This run uses the ASAP7 PDK with modified .lib files. The gates' delay, capacitance and power values were changed, so the results differ from those of the original ASAP7. The other PDK files (.lef, .gds, wire RC) are unchanged.

===== config.mk =====
export PLATFORM = asap7
export DESIGN_NAME = stack_mem_ctrl
export DESIGN_NICKNAME = d
export VERILOG_FILES = /design/src/rtl/stack_mem_ctrl.sv
export SDC_FILE = /design/constraint.sdc
export NUM_CORES = 1
export LEC_CHECK = 0
export BUFFER_PORTS_ARGS = -buffer_cell BUFx2_ASAP7_75t_R
export CORE_MARGIN = 1.5
export CORE_UTILIZATION = 46
export CORNER = WC
export DETAILED_ROUTE_END_ITERATION = 8
export PLACE_DENSITY = 0.78
export SLEW_MARGIN = 5
export SYNTH_ARGS = -nofsm -noshare
export SYNTH_HDL_FRONTEND = slang
export SYNTH_SLANG_ARGS = --single-unit
export WC_NLDM_LIB_FILES = /design/modified/asap7sc7p5t_AO_RVT_SS_nldm_211120.lib /design/modified/asap7sc7p5t_INVBUF_RVT_SS_nldm_220122.lib /design/modified/asap7sc7p5t_OA_RVT_SS_nldm_211120.lib /design/modified/asap7sc7p5t_SIMPLE_RVT_SS_nldm_211120.lib /design/modified/asap7sc7p5t_SEQ_RVT_SS_nldm_220123.lib

===== constraint.sdc =====
# times in ps, capacitances in fF
create_clock -name clk -period 330 [get_ports clk]
set_input_delay 66 -clock clk [delete_from_list [all_inputs] [get_ports clk]]
set_output_delay 66 -clock clk [all_outputs]
set_load 0.5 [all_outputs]

===== src/rtl/stack_mem_ctrl.sv =====
// stack_mem_ctrl: sequences push/pop requests from the instruction controller
// onto a single-port, registered-read data memory that holds the operand stack.
// Tracks the stack pointer (count), reports completion and full/empty status,
// and keeps sticky overflow/underflow flags until cleared.

module stack_mem_ctrl #(
  parameter int ADDR_W     = 5,
  parameter int DATA_W     = 8,
  parameter int STACK_BASE = 16,
  parameter int DEPTH      = 16,
  parameter int CNT_W      = $clog2(DEPTH + 1)
) (
  input  logic              clk,
  input  logic              rst,
  input  logic              push,
  input  logic              pop,
  input  logic [DATA_W-1:0] push_data,
  output logic [DATA_W-1:0] pop_data,
  output logic              busy,
  output logic              done,
  output logic              err,
  output logic [CNT_W-1:0]  count,
  output logic              full,
  output logic              empty,
  output logic              overflow,
  output logic              underflow,
  input  logic              clr_err,
  output logic [ADDR_W-1:0] mem_addr,
  output logic [DATA_W-1:0] mem_wdata,
  output logic              mem_we,
  output logic              mem_re,
  input  logic [DATA_W-1:0] mem_rdata
);

  typedef enum logic [1:0] {
    IDLE     = 2'd0,
    PUSH_WR  = 2'd1,
    POP_RD   = 2'd2,
    POP_WAIT = 2'd3
  } state_t;

  localparam logic [ADDR_W-1:0] BASE_ADDR = ADDR_W'(STACK_BASE);
  localparam logic [CNT_W-1:0]  FULL_CNT  = CNT_W'(DEPTH);

  state_t            state;
  logic [DATA_W-1:0] wr_latch;

  // Slot addresses: count is the next free slot, count-1 is the top of stack.
  logic [ADDR_W-1:0] push_addr;
  logic [ADDR_W-1:0] top_addr;

  assign push_addr = BASE_ADDR + ADDR_W'(count);
  assign top_addr  = push_addr - ADDR_W'(1);

  assign full  = (count == FULL_CNT);
  assign empty = (count == '0);
  assign busy  = (state != IDLE);

  // Request sequencing, stack pointer, status pulses and sticky error flags.
  always_ff @(posedge clk) begin
    if (rst) begin
      state     <= IDLE;
      count     <= '0;
      pop_data  <= '0;
      wr_latch  <= '0;
      done      <= 1'b0;
      err       <= 1'b0;
      overflow  <= 1'b0;
      underflow <= 1'b0;
    end else begin
      // NOTE: non-blocking assignments so every register sees pre-edge values;
      // the later assignments below let a new error win over clr_err.
      done <= 1'b0;
      err  <= 1'b0;
      if (clr_err) begin
        overflow  <= 1'b0;
        underflow <= 1'b0;
      end
      case (state)
        IDLE: begin
          if (push && pop) begin
            done <= 1'b1;
            err  <= 1'b1;
          end else if (push) begin
            if (full) begin
              done     <= 1'b1;
              err      <= 1'b1;
              overflow <= 1'b1;
            end else begin
              wr_latch <= push_data;
              state    <= PUSH_WR;
            end
          end else if (pop) begin
            if (empty) begin
              done      <= 1'b1;
              err       <= 1'b1;
              underflow <= 1'b1;
            end else begin
              state <= POP_RD;
            end
          end
        end
        PUSH_WR: begin
          count <= count + CNT_W'(1);
          done  <= 1'b1;
          state <= IDLE;
        end
        POP_RD: begin
          state <= POP_WAIT;
        end
        POP_WAIT: begin
          pop_data <= mem_rdata;
          count    <= count - CNT_W'(1);
          done     <= 1'b1;
          state    <= IDLE;
        end
        default: state <= IDLE;
      endcase
    end
  end

  // Memory port decode; enables are forced low while rst is high.
  always_comb begin
    // NOTE: defaults first so no path leaves an output unassigned (no latch).
    mem_addr  = BASE_ADDR;
    mem_wdata = '0;
    mem_we    = 1'b0;
    mem_re    = 1'b0;
    case (state)
      PUSH_WR: begin
        mem_addr  = push_addr;
        mem_wdata = wr_latch;
        mem_we    = !rst;
      end
      POP_RD: begin
        mem_addr = top_addr;
        mem_re   = !rst;
      end
      POP_WAIT: begin
        mem_addr = top_addr;
      end
      default: ;
    endcase
  end

endmodule


===== asap7_excerpts/config.mk =====
# Excerpt of asap7/config.mk
# A value set with ?= is a default, which the design's own settings replace.
export DONT_USE_CELLS          = *x1p*_ASAP7* *xp*_ASAP7*
export DONT_USE_CELLS          += SDF* ICG*
export IO_PLACER_H             ?= M4
export IO_PLACER_V             ?= M5
export MIN_ROUTING_LAYER       ?= M2
export MIN_CLK_ROUTING_LAYER   ?= M4
export MAX_ROUTING_LAYER       ?= M7

===== asap7_excerpts/tech.lef =====
# Excerpt of asap7/lef/asap7_tech_1x_201209.lef
LAYER M1
  TYPE ROUTING ;
  DIRECTION VERTICAL ;
  PITCH 0.036 ;
  WIDTH 0.018 ;
END M1
LAYER M2
  TYPE ROUTING ;
  DIRECTION HORIZONTAL ;
  WIDTH 0.018 ;
  PITCH 0.045 0.036 ;
END M2
LAYER M3
  TYPE ROUTING ;
  DIRECTION VERTICAL ;
  PITCH 0.036 ;
  WIDTH 0.018 ;
END M3
LAYER M4
  TYPE ROUTING ;
  DIRECTION HORIZONTAL ;
  PITCH 0.048 ;
  WIDTH 0.024 ;
END M4
LAYER M5
  TYPE ROUTING ;
  DIRECTION VERTICAL ;
  PITCH 0.048 ;
  WIDTH 0.024 ;
END M5
LAYER M6
  TYPE ROUTING ;
  DIRECTION HORIZONTAL ;
  PITCH 0.064 ;
  WIDTH 0.032 ;
END M6
LAYER M7
  TYPE ROUTING ;
  DIRECTION VERTICAL ;
  PITCH 0.064 ;
  WIDTH 0.032 ;
  TYPE ROUTING ;
  DIRECTION VERTICAL ;
END M7
# Excerpt of asap7/lef/asap7sc7p5t_28_R_1x_220121a.lef
SITE asap7sc7p5t
  CLASS CORE ;
  SIZE 0.054 BY 0.270 ;
END asap7sc7p5t

===== asap7_excerpts/setRC.tcl =====
# Excerpt of asap7/setRC.tcl
# Resistance in kohm and capacitance in fF, per um of wire. Final timing uses extracted values instead.
set_layer_rc -layer M2 -resistance 4.62311E-02 -capacitance 1.84542E-01
set_layer_rc -layer M3 -resistance 3.63251E-02 -capacitance 1.53955E-01
set_layer_rc -layer M4 -resistance 2.03083E-02 -capacitance 1.89434E-01
set_layer_rc -layer M5 -resistance 1.93005E-02 -capacitance 1.71593E-01
set_layer_rc -layer M6 -resistance 1.18619E-02 -capacitance 1.76146E-01
set_layer_rc -layer M7 -resistance 1.25311E-02 -capacitance 1.47030E-01
set_wire_rc -signal -resistance 3.23151E-02 -capacitance 1.73323E-01
set_wire_rc -clock -resistance 5.13971E-02 -capacitance 1.44549E-01

===== asap7_excerpts/modified/cells.lib =====
/* modified .lib: these are not the original PDK's values */
/* An excerpt, not the whole library; the values are the modified ones that the flow read. Cells:
   for some kinds of gate, the type with the most total area after synthesis of the first run. It
   also covers part of the worst setup path after synthesis of the first run. Some of that path's
   arcs have their delay table, with only the index points near the path's slews and loads. Where
   several tables fit an arc's edges, the slowest sets its delay; tables that set no delay on this
   path are left out. The other tables are samples, cut to their first index points. All files have
   the units and conditions of the first. Everything else is left out. */
/* /design/modified/asap7sc7p5t_AO_RVT_SS_nldm_211120.lib (modified) */
library (asap7sc7p5t_AO_RVT_SS_nldm_211120) {
  delay_model : table_lookup;
  capacitive_load_unit (1,ff);
  leakage_power_unit : "1pW";
  time_unit : "1ps";
  voltage_unit : "1V";
  input_threshold_pct_fall : 50;
  input_threshold_pct_rise : 50;
  nom_voltage : 0.63;
  output_threshold_pct_fall : 50;
  output_threshold_pct_rise : 50;
  slew_lower_threshold_pct_fall : 10;
  slew_lower_threshold_pct_rise : 10;
  slew_upper_threshold_pct_fall : 90;
  slew_upper_threshold_pct_rise : 90;
  lu_table_template (delay_template_7x7_x1) {
    variable_1 : input_net_transition;
    variable_2 : total_output_net_capacitance;
  }
  cell (AO21x1_ASAP7_75t_R) {
    area : 0.08748;
    leakage_power () {
      value : 1308.37;
    }
    pin (Y) {
      direction : output;
      function : "(A1 * A2) + (B)";
      max_capacitance : 46.08;
      timing () {
        related_pin : "A1";
        timing_sense : positive_unate;
        timing_type : combinational;
        cell_rise (delay_template_7x7_x1) {
          index_1 ("5, 10");
          index_2 ("0.72, 1.44, 2.88");
          values ( \
            "19.6243, 23.8002, 31.4939", \
            "20.6286, 24.807, 32.4995" \
          );
        }
      }
    }
    pin (A1) {
      direction : input;
      capacitance : 0.684293;
    }
    pin (A2) {
      direction : input;
      capacitance : 0.702575;
    }
    pin (B) {
      direction : input;
      capacitance : 0.703758;
    }
  }
}
/* /design/modified/asap7sc7p5t_INVBUF_RVT_SS_nldm_220122.lib (modified) */
library (asap7sc7p5t_INVBUF_RVT_SS_nldm_211120) {
  lu_table_template (delay_template_7x7_x1) {
    variable_1 : input_net_transition;
    variable_2 : total_output_net_capacitance;
  }
  cell (BUFx2_ASAP7_75t_R) {
    area : 0.0729;
    leakage_power () {
      value : 1716.17;
    }
    pin (Y) {
      direction : output;
      function : "A";
      max_capacitance : 92.16;
    }
    pin (A) {
      direction : input;
      capacitance : 0.66858;
    }
  }
  cell (BUFx3_ASAP7_75t_R) {
    area : 0.08748;
    pin (Y) {
      direction : output;
      function : "A";
      max_capacitance : 92.16;
      timing () {
        related_pin : "A";
        timing_sense : positive_unate;
        timing_type : combinational;
        cell_fall (delay_template_7x7_x1) {
          index_1 ("10, 20, 40");
          index_2 ("5.76, 11.52");
          values ( \
            "28.0125, 35.9064", \
            "30.913, 38.8136", \
            "36.4022, 44.2995" \
          );
        }
      }
    }
    pin (A) {
      direction : input;
      capacitance : 0.775773;
    }
  }
  cell (INVx1_ASAP7_75t_R) {
    area : 0.04374;
    leakage_power () {
      value : 777.874;
    }
    pin (Y) {
      direction : output;
      function : "!A";
      max_capacitance : 46.08;
      timing () {
        related_pin : "A";
        timing_sense : negative_unate;
        timing_type : combinational;
        cell_rise (delay_template_7x7_x1) {
          index_1 ("5, 10, 20, 40, 80, 160");
          index_2 ("0.72, 1.44, 2.88, 5.76, 11.52");
          values ( \
            "7.15394, 10.5288, 17.1927, 30.4664, 56.9641", \
            "8.42796, 11.8261, 18.4976, 31.7524, 58.2394", \
            "10.9512, 14.4207, 21.1072, 34.3464, 60.8297", \
            "14.5207, 19.3149, 26.5722, 39.8497, 66.2525", \
            "19.2455, 25.9211, 35.9453, 50.7877, 77.2726", \
            "25.2073, 34.4599, 48.4665, 69.279, 99.2484" \
          );
        }
      }
    }
    pin (A) {
      direction : input;
      capacitance : 0.659793;
    }
  }
}
/* /design/modified/asap7sc7p5t_OA_RVT_SS_nldm_211120.lib (modified) */
library (asap7sc7p5t_OA_RVT_SS_nldm_211120) {
  lu_table_template (delay_template_7x7_x1) {
    variable_1 : input_net_transition;
    variable_2 : total_output_net_capacitance;
  }
  power_lut_template (power_template_7x7_x1) {
    variable_1 : input_transition_time;
    variable_2 : total_output_net_capacitance;
  }
  cell (OA211x2_ASAP7_75t_R) {
    area : 0.11664;
    leakage_power () {
      value : 3658.89;
    }
    pin (Y) {
      direction : output;
      function : "(A1 * B * C) + (A2 * B * C)";
      max_capacitance : 92.16;
      timing () {
        related_pin : "C";
        timing_sense : positive_unate;
        timing_type : combinational;
        when : "(A1 * !A2 * B)";
        cell_rise (delay_template_7x7_x1) {
          index_1 ("10, 20");
          index_2 ("1.44, 2.88, 5.76");
          values ( \
            "21.9838, 25.4984, 31.4031", \
            "23.1866, 26.7066, 32.611" \
          );
        }
      }
      internal_power () {
        related_pin : "C";
        when : "(!A1 * A2 * B)";
        rise_power (power_template_7x7_x1) {
          index_1 ("5, 10");
          index_2 ("1.44, 2.88, 5.76");
          values ( \
            "0.111037, 0.113947, 0.118084", \
            "0.110515, 0.113433, 0.117609" \
          );
        }
      }
    }
    pin (A1) {
      direction : input;
      capacitance : 0.511345;
    }
    pin (A2) {
      direction : input;
      capacitance : 0.543985;
    }
    pin (B) {
      direction : input;
      capacitance : 0.412384;
    }
    pin (C) {
      direction : input;
      capacitance : 0.423926;
    }
  }
}
/* /design/modified/asap7sc7p5t_SIMPLE_RVT_SS_nldm_211120.lib (modified) */
library (asap7sc7p5t_SIMPLE_RVT_SS_nldm_211120) {
  lu_table_template (delay_template_7x7_x1) {
    variable_1 : input_net_transition;
    variable_2 : total_output_net_capacitance;
  }
  power_lut_template (power_template_7x7_x1) {
    variable_1 : input_transition_time;
    variable_2 : total_output_net_capacitance;
  }
  cell (AND3x1_ASAP7_75t_R) {
    area : 0.08748;
    leakage_power () {
      value : 1507.8;
    }
    pin (Y) {
      direction : output;
      function : "(A * B * C)";
      max_capacitance : 46.08;
      timing () {
        related_pin : "A";
        timing_sense : positive_unate;
        timing_type : combinational;
        cell_rise (delay_template_7x7_x1) {
          index_1 ("5, 10");
          index_2 ("0.72, 1.44, 2.88");
          values ( \
            "20.0651, 23.7152, 30.0476", \
            "20.8225, 24.4511, 30.8016" \
          );
        }
      }
    }
    pin (A) {
      direction : input;
      capacitance : 0.625482;
    }
    pin (B) {
      direction : input;
      capacitance : 0.582692;
    }
    pin (C) {
      direction : input;
      capacitance : 0.581791;
    }
  }
  cell (FAx1_ASAP7_75t_R) {
    area : 0.20412;
    leakage_power () {
      value : 4282.36;
    }
    pin (CON) {
      direction : output;
      function : "(!A * !B) + (!A * !CI) + (!B * !CI)";
      max_capacitance : 46.08;
    }
    pin (SN) {
      direction : output;
      function : "(A * B * !CI) + (A * !B * CI) + (!A * B * CI) + (!A * !B * !CI)";
      max_capacitance : 46.08;
      timing () {
        related_pin : "CI";
        timing_sense : non_unate;
        timing_type : combinational;
        cell_fall (delay_template_7x7_x1) {
          index_1 ("20, 40");
          index_2 ("0.72, 1.44");
          values ( \
            "57.2962, 78.3462", \
            "62.5963, 83.5147" \
          );
        }
      }
    }
    pin (A) {
      direction : input;
      capacitance : 2.06815;
    }
    pin (B) {
      direction : input;
      capacitance : 2.26292;
    }
    pin (CI) {
      direction : input;
      capacitance : 1.7172;
    }
  }
  cell (NAND2x1_ASAP7_75t_R) {
    area : 0.08748;
    leakage_power () {
      value : 1366.67;
    }
    pin (Y) {
      direction : output;
      function : "(!A) + (!B)";
      max_capacitance : 46.08;
      timing () {
        related_pin : "B";
        timing_sense : negative_unate;
        timing_type : combinational;
        cell_rise (delay_template_7x7_x1) {
          index_1 ("40, 80, 160");
          index_2 ("0.72, 1.44");
          values ( \
            "14.7875, 18.8081", \
            "19.6948, 25.1598", \
            "26.414, 33.9684" \
          );
        }
      }
      internal_power () {
        related_pin : "B";
        rise_power (power_template_7x7_x1) {
          index_1 ("5, 10, 20");
          index_2 ("0.72, 1.44, 2.88");
          values ( \
            "0.171866, 0.177241, 0.181152", \
            "0.164807, 0.171538, 0.1762", \
            "0.159326, 0.162957, 0.169753" \
          );
        }
      }
    }
    pin (A) {
      direction : input;
      capacitance : 1.00814;
    }
    pin (B) {
      direction : input;
      capacitance : 1.00764;
    }
  }
  cell (NOR2x1_ASAP7_75t_R) {
    area : 0.08748;
    leakage_power () {
      value : 1839.44;
    }
    pin (Y) {
      direction : output;
      function : "(!A * !B)";
      max_capacitance : 46.08;
      timing () {
        related_pin : "A";
        timing_sense : negative_unate;
        timing_type : combinational;
        cell_rise (delay_template_7x7_x1) {
          index_1 ("5, 10");
          index_2 ("0.72, 1.44");
          values ( \
            "10.7374, 14.318", \
            "11.9941, 15.6013" \
          );
        }
      }
    }
    pin (A) {
      direction : input;
      capacitance : 1.13765;
    }
    pin (B) {
      direction : input;
      capacitance : 1.15634;
    }
  }
  cell (OR2x2_ASAP7_75t_R) {
    area : 0.08748;
    pin (Y) {
      direction : output;
      function : "(A) + (B)";
      max_capacitance : 92.16;
      timing () {
        related_pin : "B";
        timing_sense : positive_unate;
        timing_type : combinational;
        cell_fall (delay_template_7x7_x1) {
          index_1 ("10, 20, 40");
          index_2 ("1.44, 2.88");
          values ( \
            "23.0219, 26.364", \
            "24.8287, 28.1787", \
            "28.8232, 32.1466" \
          );
        }
      }
    }
    pin (A) {
      direction : input;
      capacitance : 0.567641;
    }
    pin (B) {
      direction : input;
      capacitance : 0.584185;
    }
  }
  cell (OR3x1_ASAP7_75t_R) {
    area : 0.08748;
    leakage_power () {
      value : 1994.89;
    }
    pin (Y) {
      direction : output;
      function : "(A) + (B) + (C)";
      max_capacitance : 46.08;
    }
    pin (A) {
      direction : input;
      capacitance : 0.659015;
    }
    pin (B) {
      direction : input;
      capacitance : 0.613084;
    }
    pin (C) {
      direction : input;
      capacitance : 0.613709;
    }
  }
  cell (XNOR2x2_ASAP7_75t_R) {
    area : 0.16038;
    leakage_power () {
      value : 4099.95;
    }
    pin (Y) {
      direction : output;
      function : "(A * B) + (!A * !B)";
      max_capacitance : 92.16;
      timing () {
        related_pin : "A";
        timing_sense : positive_unate;
        timing_type : combinational;
        when : "B";
        cell_rise (delay_template_7x7_x1) {
          index_1 ("5, 10, 20");
          index_2 ("1.44, 2.88, 5.76");
          values ( \
            "22.2359, 26.3395, 33.4299", \
            "23.1587, 27.2638, 34.3548", \
            "24.9774, 29.075, 36.1683" \
          );
        }
      }
    }
    pin (A) {
      direction : input;
      capacitance : 1.07361;
    }
    pin (B) {
      direction : input;
      capacitance : 1.02196;
    }
  }
}
/* /design/modified/asap7sc7p5t_SEQ_RVT_SS_nldm_220123.lib (modified) */
library (asap7sc7p5t_SEQ_RVT_SS_nldm_220123) {
  lu_table_template (delay_template_7x7) {
    variable_1 : input_net_transition;
    variable_2 : total_output_net_capacitance;
  }
  power_lut_template (passive_power_template_7x1) {
    variable_1 : input_transition_time;
  }
  cell (DFFHQNx1_ASAP7_75t_R) {
    area : 0.2916;
    leakage_power () {
      value : 2959.35;
    }
    pin (QN) {
      direction : output;
      function : "IQN";
      max_capacitance : 46.08;
      timing () {
        related_pin : "CLK";
        timing_sense : non_unate;
        timing_type : rising_edge;
        cell_fall (delay_template_7x7) {
          index_1 ("5, 10");
          index_2 ("0.72, 1.44");
          values ( \
            "59.9807, 67.2088", \
            "61.5579, 68.7823" \
          );
        }
      }
    }
    pin (CLK) {
      direction : input;
      capacitance : 0.553831;
      internal_power () {
        when : "(!D * !QN)";
        fall_power (passive_power_template_7x1) {
          index_1 ("5, 10");
          values ( \
            "0.532536, 0.530055" \
          );
        }
      }
    }
    pin (D) {
      direction : input;
      capacitance : 0.65066;
    }
    ff (IQN,IQNN) {
      clocked_on : "CLK";
      next_state : "!D";
    }
  }
}

# results with the modified .lib
# Word level (Yosys, flattened, before mapping)
# Index checks and enable logic that the tools add are counted.
[classes]
n_addsub = 4
eq_ne = 8
mux = 28
bitwise = 3
n_reduce_logical = 11
[ops]
columns = ["cell", "n"]
rows = [
  ["5-bit case mux with 2 select lines", 2],
  ["1-bit two-way mux", 18],
  ["2-bit two-way mux", 5],
  ["5-bit by 1-bit subtractor with 5-bit output (second input constant)", 2],
  ["3-bit != test (second input constant)", 3],
  ["8-bit two-way mux", 1],
  ["4-bit AND reduction", 2],
  ["2-bit case mux with 3 select lines", 1],
  ["2-bit OR reduction", 3],
  ["5-bit by 1-bit adder with 5-bit output (second input constant)", 1],
  ["5-bit adder (first input constant)", 1],
  ["5-bit == test (second input constant)", 1],
  ["5-bit zero test", 1],
  ["2-bit == test (second input constant)", 2],
  ["2-bit nonzero test", 2],
  ["1-bit inverter", 3],
  ["2-bit by 1-bit == test with 1-bit output (second input constant)", 1],
  ["2-bit zero test", 1],
  ["2-bit != test (second input constant)", 1],
  ["1-bit case mux with 2 select lines", 1],
  ["1-bit logical AND", 1],
  ["1-bit zero test", 1],
]
[word_totals]
reg_bits = 27
input_bits = 21
out_inout_bits = 35
word_cells = 62

# Longest topological paths before layout
# Gate-level depths: netlist of the first run.
[depth]
word_depth = 6
mapped_depth = 9
depth_no_buf = 8

# Worst setup path before layout of the first run
# Ideal clock, no wire load.
[synth_timing]
path_kind = "reg2reg"
from = "reg state[1]"
to = "reg count[2]"
setup_ps = 23.8
arrival_time_ps = 340.6
t_required_ps = 306.2
slack_ps = -34.4
stages_incl_launch_ff = 9
n_path_buf = 1
synth_period_minus_slack_ps = 364.4
cell_sequence = "DFFHQNx1 BUFx3 OR2x2 INVx1 FAx1 INVx1 FAx1 NAND2x1 OA211x2"
[synth_via]
elab_chain_len = 2
word_cells_on_any_way = 4
classes_between = "eq/ne: 2; mux: 1; reduce/logical: 1"
[synth_lines]
columns = ["element", "line_no", "rtl"]
rows = [
  ["start: declaration", "45", "state_t state;"],
  ["start signal: assignment", "62", "state <= IDLE;"],
  ["start signal: assignment", "91", "state <= PUSH_WR;"],
  ["start signal: assignment", "99", "state <= POP_RD;"],
  ["2-bit == test / 2-bit by 1-bit == test with 1-bit output (equally long branches)", "79", "case (state)"],
  ["5-bit case mux with 2 select lines / 2-bit nonzero test (equally long branches)", "--", ""],
  ["end signal: assignment", "104", "count <= count + CNT_W'(1);"],
  ["end signal: assignment", "113", "count <= count - CNT_W'(1);"],
  ["end: declaration", "22", "output logic [CNT_W-1:0] count,"],
]
# Parallel ways exist; a longest one is shown, timed or not.
# A chain may end at the register's enable or synchronous reset.

# Worst setup path in the final report of the first run
[layout_timing]
from = "reg state[1]"
to = "out mem_addr[3]"
[layout_via]
elab_chain_len = 3
word_cells_on_any_way = 5
classes_between = "eq/ne: 3; mux: 1; reduce/logical: 1"
[layout_lines]
columns = ["element", "line_no", "rtl"]
rows = [
  ["2-bit == test", "129", "case (state)"],
  ["2-bit OR reduction (no source line)", "--", ""],
  ["5-bit case mux with 2 select lines (*)", "129", ""],
  ["end: declaration", "28", "output logic [ADDR_W-1:0] mem_addr,"],
]
# Mark *: on every way between the ends. The rest lies on a longest branch, timed or not.

# Use of the excerpt's cells after synthesis of the first run
[synth_cell_usage]
columns = ["cell_type", "n", "area_um2"]
rows = [
  ["DFFHQNx1", 27, 7.873],
  ["OA211x2", 22, 2.566],
  ["NAND2x1", 16, 1.400],
  ["INVx1", 25, 1.094],
  ["NOR2x1", 10, 0.875],
  ["OR3x1", 10, 0.875],
  ["AND3x1", 6, 0.525],
  ["AO21x1", 6, 0.525],
  ["BUFx2", 6, 0.437],
  ["FAx1", 2, 0.408],
  ["OR2x2", 3, 0.262],
  ["XNOR2x2", 1, 0.160],
  ["BUFx3", 1, 0.087],
  ["types not in the excerpt (18)", 25, 3.120],
  ["all cells", 160, 20.208],
]

# Slew, load and delay along the worst setup path after synthesis of the first run
# Ideal clock, no wire load.
[synth_launch]
path_kind = "reg2reg"
launch_clk_at_ps = 0.0
[synth_path_arcs]
columns = ["cell_type", "pins", "edges", "in_slew_ps", "fanout", "load_cap_fF", "arc_delay_ps"]
rows = [
  ["DFFHQNx1", "CLK->QN", "rise->fall", 0.0, 1, 0.78, 59.0],
  ["BUFx3", "A->Y", "fall->fall", 27.3, 9, 7.50, 35.3],
  ["OR2x2", "B->Y", "fall->fall", 25.4, 1, 0.66, 24.1],
  ["INVx1", "A->Y", "fall->rise", 9.4, 10, 8.33, 43.4],
  ["FAx1", "CI->CON", "rise->fall", 87.2, 2, 1.29, 47.6],
  ["INVx1", "A->Y", "fall->rise", 55.0, 2, 2.33, 26.9],
  ["FAx1", "CI->SN", "rise->fall", 33.5, 1, 1.01, 69.3],
  ["NAND2x1", "B->Y", "fall->rise", 50.0, 1, 0.42, 14.2],
  ["OA211x2", "C->Y", "rise->rise", 16.9, 1, 0.65, 20.9],
]
[synth_capture]
arrival_time_ps = 340.6
t_required_ps = 306.2
slack_ps = -34.4

# results with the modified .lib
==> flow_metrics.env, run 1 <==
export IMPL_end_kind="primary output"
export IMPL_grt_use_total=0.0668
export IMPL_start_kind="flop"
export IMPL_hpwl_um=344
export IMPL_drc=0
export IMPL_ir_drop_uv=1790
export IMPL_layout_common_cells="69 x BUFx2, 27 x DFFHQNx1, 22 x OA211x2"
export IMPL_vias_per_cell=6.06
export IMPL_critPathRequiredTime_ps=264
export IMPL_cts_tree="done"
export IMPL_clk_latency_ps=66
export IMPL_min_path_type="in2reg"
export IMPL_die_y_um=9.63
export IMPL_fin_crit_sh=1.10
export IMPL_diodes=0
export IMPL_synth_area_per_cell_sq_um=0.126
export IMPL_tightest_slew_ps=104
export IMPL_fin_setup_tns_ps=-417
export IMPL_violations="negative setup slack"
export IMPL_grt_ovfl_total=0
export IMPL_wirelength_um=490
export IMPL_hold_start="rst"
export IMPL_regToRegStartpoint="state[0]"
export IMPL_path_class="reg2out"
export IMPL_core_area_sq_um=42.7
export IMPL_wl_per_cell_um=1.70
export IMPL_post_route_util=0.670
export IMPL_nNetsFinal=264
export IMPL_root_buffer="BUFx2"
export IMPL_crit_slowest_cell="DFFHQNx1"
export IMPL_synth_cell_types=31
export IMPL_yosys_warnings=1
export IMPL_gp_congestion=0.515
export IMPL_seq_area_frac_synth=0.390
export IMPL_dieArea_sq_um=92.7
export IMPL_internal_power_uw=145
export IMPL_worstHoldEndpoint="overflow"
export IMPL_fin_crit_ps=364
export IMPL_clockBufferDepth=2
export IMPL_drv_cap=0
export IMPL_reg2regPathDepth=9
export IMPL_clock_skew_final_ps=8.39
export IMPL_syn_inst=160
export IMPL_ctsHoldBuffers=0
export IMPL_grt_pass1_vias=1583
export IMPL_drv_slew=0
export IMPL_slowest_delay_ps=90
export IMPL_r2r_slack_ps=-24
export IMPL_relSlewSlack=0.676
export IMPL_die_w_um=9.63
export IMPL_ios=56
export IMPL_io_buffers=55
export IMPL_outcome="finished, violations left"
export IMPL_syn_area_sq_um=20.2
export IMPL_initial_core_util=0.473
export IMPL_grt_max_degree=20
export IMPL_layout_commonest_cell="BUFx2"
export IMPL_p_clk_frac=0.238
export IMPL_grt_pass1_wl_um=772
export IMPL_finalSetupViolCount=18
export IMPL_async_reset_ff_frac=0
export IMPL_clk_pin_slew_worst_paths_ps=64
export IMPL_switching_share=0.274
export IMPL_p_comb_frac=0.264
export IMPL_seq_power_share=0.497
export IMPL_min_delay_path_depth=2
export IMPL_rows=24
export IMPL_whs_ps=2.96
export IMPL_setup_slack_ps=-34.0
export IMPL_synth_ff_type="DFFHQNx1"
export IMPL_synth_seq_cells=27
export IMPL_cellPowerDensity_nw_per_um2=7000
export IMPL_r2r_end="count[3]"
export IMPL_crit_fanout=3
export IMPL_crit_arrival_ps=298
export IMPL_rsz0062_at_grt="true"
export IMPL_clock_sinks=27
export IMPL_layout_drive_gt1_share=0.571
export IMPL_hold_violations=0
export IMPL_dr_pass1_iters=2
export IMPL_synthesis_nets=183
export IMPL_ant_nets=0
export IMPL_leakage_nw=460
export IMPL_switchingPower_uw=54.9
export IMPL_max_clock_freq_mhz=2750
export IMPL_cts_buffers=3
export IMPL_vias=1745
export IMPL_htreeDepth=1
export IMPL_areaGrowthSynthToFinish_pct=41.6
export IMPL_first_iter_violations=41
export IMPL_crit_chain="BUFx10 -> INVx3 -> AND4x2 -> AOI211x1 -> AO21x1 -> BUFx3"
[registers in the layout, summed over array words and instances (netlist names)]
name and flops:
pop_data 8, wr_latch 8, count 5, state 2, done 1, err 1
overflow 1, underflow 1
[power groups by stage]
stage / Sequential, mW / Clock (mW) / Combinational, mW
2_1_floorplan: 0.104 / 0 / 0.0274
3_3_place_gp: 0.103 / 0 / 0.0415
3_5_place_dp: 0.103 / 0 / 0.0416
4_1_cts: 0.0996 / 0.0480 / 0.0516
5_1_grt: 0.100 / 0.0502 / 0.0552
6_report: 0.0997 / 0.0477 / 0.0530
[per-layer routing]
metal / global-route usage / vias to the layer above / wire length [um] / share of wire
M1: - / 700 / - / -
M2: 0.149 / 882 / 180 / 0.37
M3: 0.130 / 130 / 230 / 0.47
M4: 0.0239 / 33 / 55 / 0.11
M5: 0.0224 / 0 / 24 / 0.049
M6: 0 / 0 / 0 / 0
M7: 0 / - / 0 / 0
[worst max-delay path by stage]
stage / cells after the start / from / endpoint
after global routing: 6 / state[1] / mem_addr[3]
after detailed placement: 6 / state[0] / mem_wdata[1]
final: 6 / state[1] / mem_addr[3]
after floorplan: 9 / state[1] / count[3]
after CTS: 6 / state[1] / mem_addr[3]
after global placement: 6 / state[0] / mem_wdata[0]
[worst max-delay path, delay by kind of cell (launching register included)]
| family | cells | cell delay (ps) |
|---|---|---|
| flops | 1 | 90 |
| simple gates | 1 | 34 |
| buf+inv | 3 | 64 |
| compound gates | 2 | 44 |
[metrics by stage]
stage | std cells | worst slack, ps | power (mW) | instance area (sq um)
global route | 288 | -47.8 | 0.205 | 28.6
floorplan | 160 | -1.71 | 0.131 | 20.3
detailed placement | 267 | -5.80 | 0.145 | 26.0
global placement | 267 | -1.89 | 0.145 | 26.0
finish | 288 | -34.0 | 0.200 | 28.6
CTS | 286 | -33.4 | 0.199 | 28.4
[synthesized netlist by cell type, types with 2 or more instances]
cell type / number / share of area
NOR2x1: 10 / 0.043
DFFHQNx1: 27 / 0.39
OR3x1: 10 / 0.043
AOI211x1: 2 / 0.017
AND4x1: 2 / 0.010
OA211x2: 22 / 0.13
OR2x2: 3 / 0.013
AND2x2: 2 / 0.0087
AND3x1: 6 / 0.026
FAx1: 2 / 0.020
BUFx2: 6 / 0.022
OA21x2: 5 / 0.025
INVx1: 25 / 0.054
AO21x1: 6 / 0.026
NAND2x1: 16 / 0.069
[cell type report]
class / instances / area, sq um
well taps: 48 / 1.40
flip-flops and latches: 27 / 7.87
repair buffers: 84 / 6.87
inverters: 26 / 1.28
multi-input cells: 99 / 10.8
clock buffers: 4 / 0.423
fillers: 221 / 14.1
[repair_timing]
item	in CTS	in global routing
cloned	2	0
setup buffers	14	2
resized for setup	29	2
hold endpoints to repair	0	0
endpoints found under the setup margin	17	19
pin swaps	3	1
[kinds of logic after synthesis]
kind of cell             Yosys count  synth area share
AND/OR/NAND/NOR                   54             0.244
flip-flops                        27             0.390
adder cells (fa/ha/maj)            2            0.0202
XOR/XNOR                           2            0.0159
AO/OA/AOI/OAI                     41             0.240
buffers and inverters             34            0.0902
Note: power is estimated with default switching activity, not from simulation.
==> inputs of run 2 (changes only) <==
CELL_PAD_IN_SITES_DETAIL_PLACEMENT = 0   (was not set)
CELL_PAD_IN_SITES_GLOBAL_PLACEMENT = 1   (was not set)
CORE_UTILIZATION = 34   (was 46)
PLACE_DENSITY = not set   (was 0.78)
PLACE_DENSITY_LB_ADDON = 0.1   (was not set)
# results with the modified .lib
==> run 2 against run 1 <==
The flow still finishes with violations (negative setup slack); count of clock-buffer cells in the layout shrank 1; sequential share of layout area shrank 0.17 points; core utilization shrank 17 points; final cell count grew 3.5%; clock power shrank 26%; design area grew 0.61%; sequential cell count is the same.
==> flow_metrics.env, run 2 (synthesis results as in run 1) <==
export IMPL_dr_wl_m3_um=250
export IMPL_ios=56
export IMPL_dr_pass1_iters=2
export IMPL_crit_slowest_cell="DFFHQNx1"
export IMPL_r2r_end="count[3]"
export IMPL_switching_share=0.288
export IMPL_root_buffer="BUFx2"
export IMPL_min_delay_path_depth=2
export IMPL_clockBufferDepth=2
export IMPL_clk_latency_ps=65
export IMPL_ant_nets=0
export IMPL_p_clk_frac=0.187
export IMPL_areaGrowthSynthToFinish_pct=42.4
export IMPL_fin_crit_ps=363
export IMPL_cts_tree="done"
export IMPL_seq_power_share=0.529
export IMPL_die_y_um=10.7
export IMPL_fin_area_sq_um=28.8
export IMPL_path_buf_inv=3
export IMPL_vias_per_cell=5.91
export IMPL_regToRegStartpoint="state[1]"
export IMPL_internal_power_uw=133
export IMPL_r2r_slack_ps=-15
export IMPL_grt_pass1_wl_um=817
export IMPL_outcome="finished, violations left"
export IMPL_io_buffers=55
export IMPL_tightest_slew_ps=105
export IMPL_cellPowerDensity_nw_per_um2=6540
export IMPL_start_kind="flop"
export IMPL_drc=0
export IMPL_worstHoldEndpoint="overflow"
export IMPL_layout_common_cells="72 x BUFx2, 27 x DFFHQNx1, 22 x OA211x2"
export IMPL_grt_ovfl_total=0
export IMPL_layout_commonest_cell="BUFx2"
export IMPL_min_path_type="in2reg"
export IMPL_slowest_delay_ps=89
export IMPL_layout_drive_gt1_share=0.566
export IMPL_nNetsFinal=266
export IMPL_first_iter_violations=26
export IMPL_setup_slack_ps=-32.5
export IMPL_crit_fanout=3
export IMPL_switchingPower_uw=54.2
export IMPL_wl_per_cell_um=1.76
export IMPL_drv_cap=0
export IMPL_placed_area_sq_um=26.1
export IMPL_violations="negative setup slack"
export IMPL_ir_drop_uv=1640
export IMPL_drv_slew=0
export IMPL_dr_max_layer_used="M5"
export IMPL_ctsHoldBuffers=0
export IMPL_vias=1762
export IMPL_wirelength_um=524
export IMPL_top_regs="pop_data: 8 flops, wr_latch: 8 flops, count: 5 flops"
export IMPL_initial_core_util=0.349
export IMPL_crit_chain="BUFx10 -> INVx5 -> AND4x2 -> AOI211x1 -> AO21x1 -> BUFx3"
export IMPL_clock_sinks=27
export IMPL_clk_pin_slew_worst_paths_ps=61
export IMPL_path_class="reg2out"
export IMPL_grt_pass1_vias=1736
export IMPL_finalSetupViolCount=20
export IMPL_critPathRequiredTime_ps=264
export IMPL_reg2regPathDepth=9
export IMPL_core_area_sq_um=58.0
export IMPL_hpwl_um=380
export IMPL_wl_m2_um=199
export IMPL_cts_buffers=3
export IMPL_htreeDepth=1
export IMPL_crit_arrival_ps=297
export IMPL_max_clock_freq_mhz=2760
export IMPL_path_delay_family="flip-flops"
export IMPL_relSlewSlack=0.670
export IMPL_gp_congestion=0.497
export IMPL_dr_wl_m4_um=49
export IMPL_diodes=0
export IMPL_die_w_um=10.7
export IMPL_clock_skew_final_ps=8.46
export IMPL_leakage_nw=464
export IMPL_fin_setup_tns_ps=-417
export IMPL_post_route_util=0.496
export IMPL_grt_max_degree=23
export IMPL_rows=28
export IMPL_dp_worst_setup_slack_ps=1.49
export IMPL_rsz0062_at_grt="true"
export IMPL_hold_start="rst"
export IMPL_p_comb_frac=0.284
export IMPL_hold_violations=0
export IMPL_fin_crit_sh=1.10
export IMPL_dieArea_sq_um=115
export IMPL_end_kind="primary output"
export IMPL_grt_use_total=0.0557
run 2: cell types whose count changed in the layout (fill, tap and decap cells not counted):
cell and delta:
BUFx10 -1, BUFx4f +1, BUFx6f -1, INVx5 +2
BUFx3 -1, NAND2x2 -1, BUFx2 +3, INVx3 -2
INVx1 +1, NAND2x1 +1
run 2: stage by stage:
step	power [mW]	std cells	hold WS, ps
after floorplan	0.131	160	58.2
after global placement	0.145	274	79.7
after detailed placement	0.146	274	79.4
after CTS	0.188	294	5.98
after global routing	0.194	298	3.32
final	0.188	298	7.63
run 2: layout make-up:
cell class / instances / area, sq um
fillers: 345 / 29.2
multi-input cells: 99 / 10.7
flip-flops and latches: 27 / 7.87
repair buffers: 86 / 6.97
well taps: 56 / 1.63
inverters: 26 / 1.34
clock buffers: 3 / 0.219
clock inverters: 1 / 0.0437
run 2: power by group through the flow:
stage	logic (mW)	registers, mW	clock network, mW
floorplan	0.0274	0.104	0
global placement	0.0420	0.103	0
detailed placement	0.0423	0.103	0
CTS	0.0520	0.0996	0.0361
global route	0.0557	0.100	0.0382
finish	0.0533	0.0996	0.0352
run 2: how the worst max path moves through the flow:
stage / start / to / slack [ps] / depth (start not counted)
global route: state[1] / mem_addr[3] / -45 / 6
detailed placement: state[0] / mem_wdata[5] / 1 / 6
CTS: state[1] / mem_addr[3] / -33 / 6
floorplan: state[1] / count[3] / -2 / 9
global placement: state[0] / mem_wdata[4] / 7 / 6
finish: state[1] / mem_addr[3] / -33 / 6
run 2: what timing repair did:
item,in CTS,in global routing
resized for setup,30,8
setup buffers,15,4
gates cloned,2,0
pin swaps,5,0
setup endpoints to repair,18,20
hold endpoints to repair,0,0
run 2: metal layers:
metal,vias up,track usage
M4,32,0.0237
M2,904,0.116
M3,122,0.112
M5,0,0.0182
M7,-,0
M1,704,-
M6,0,0
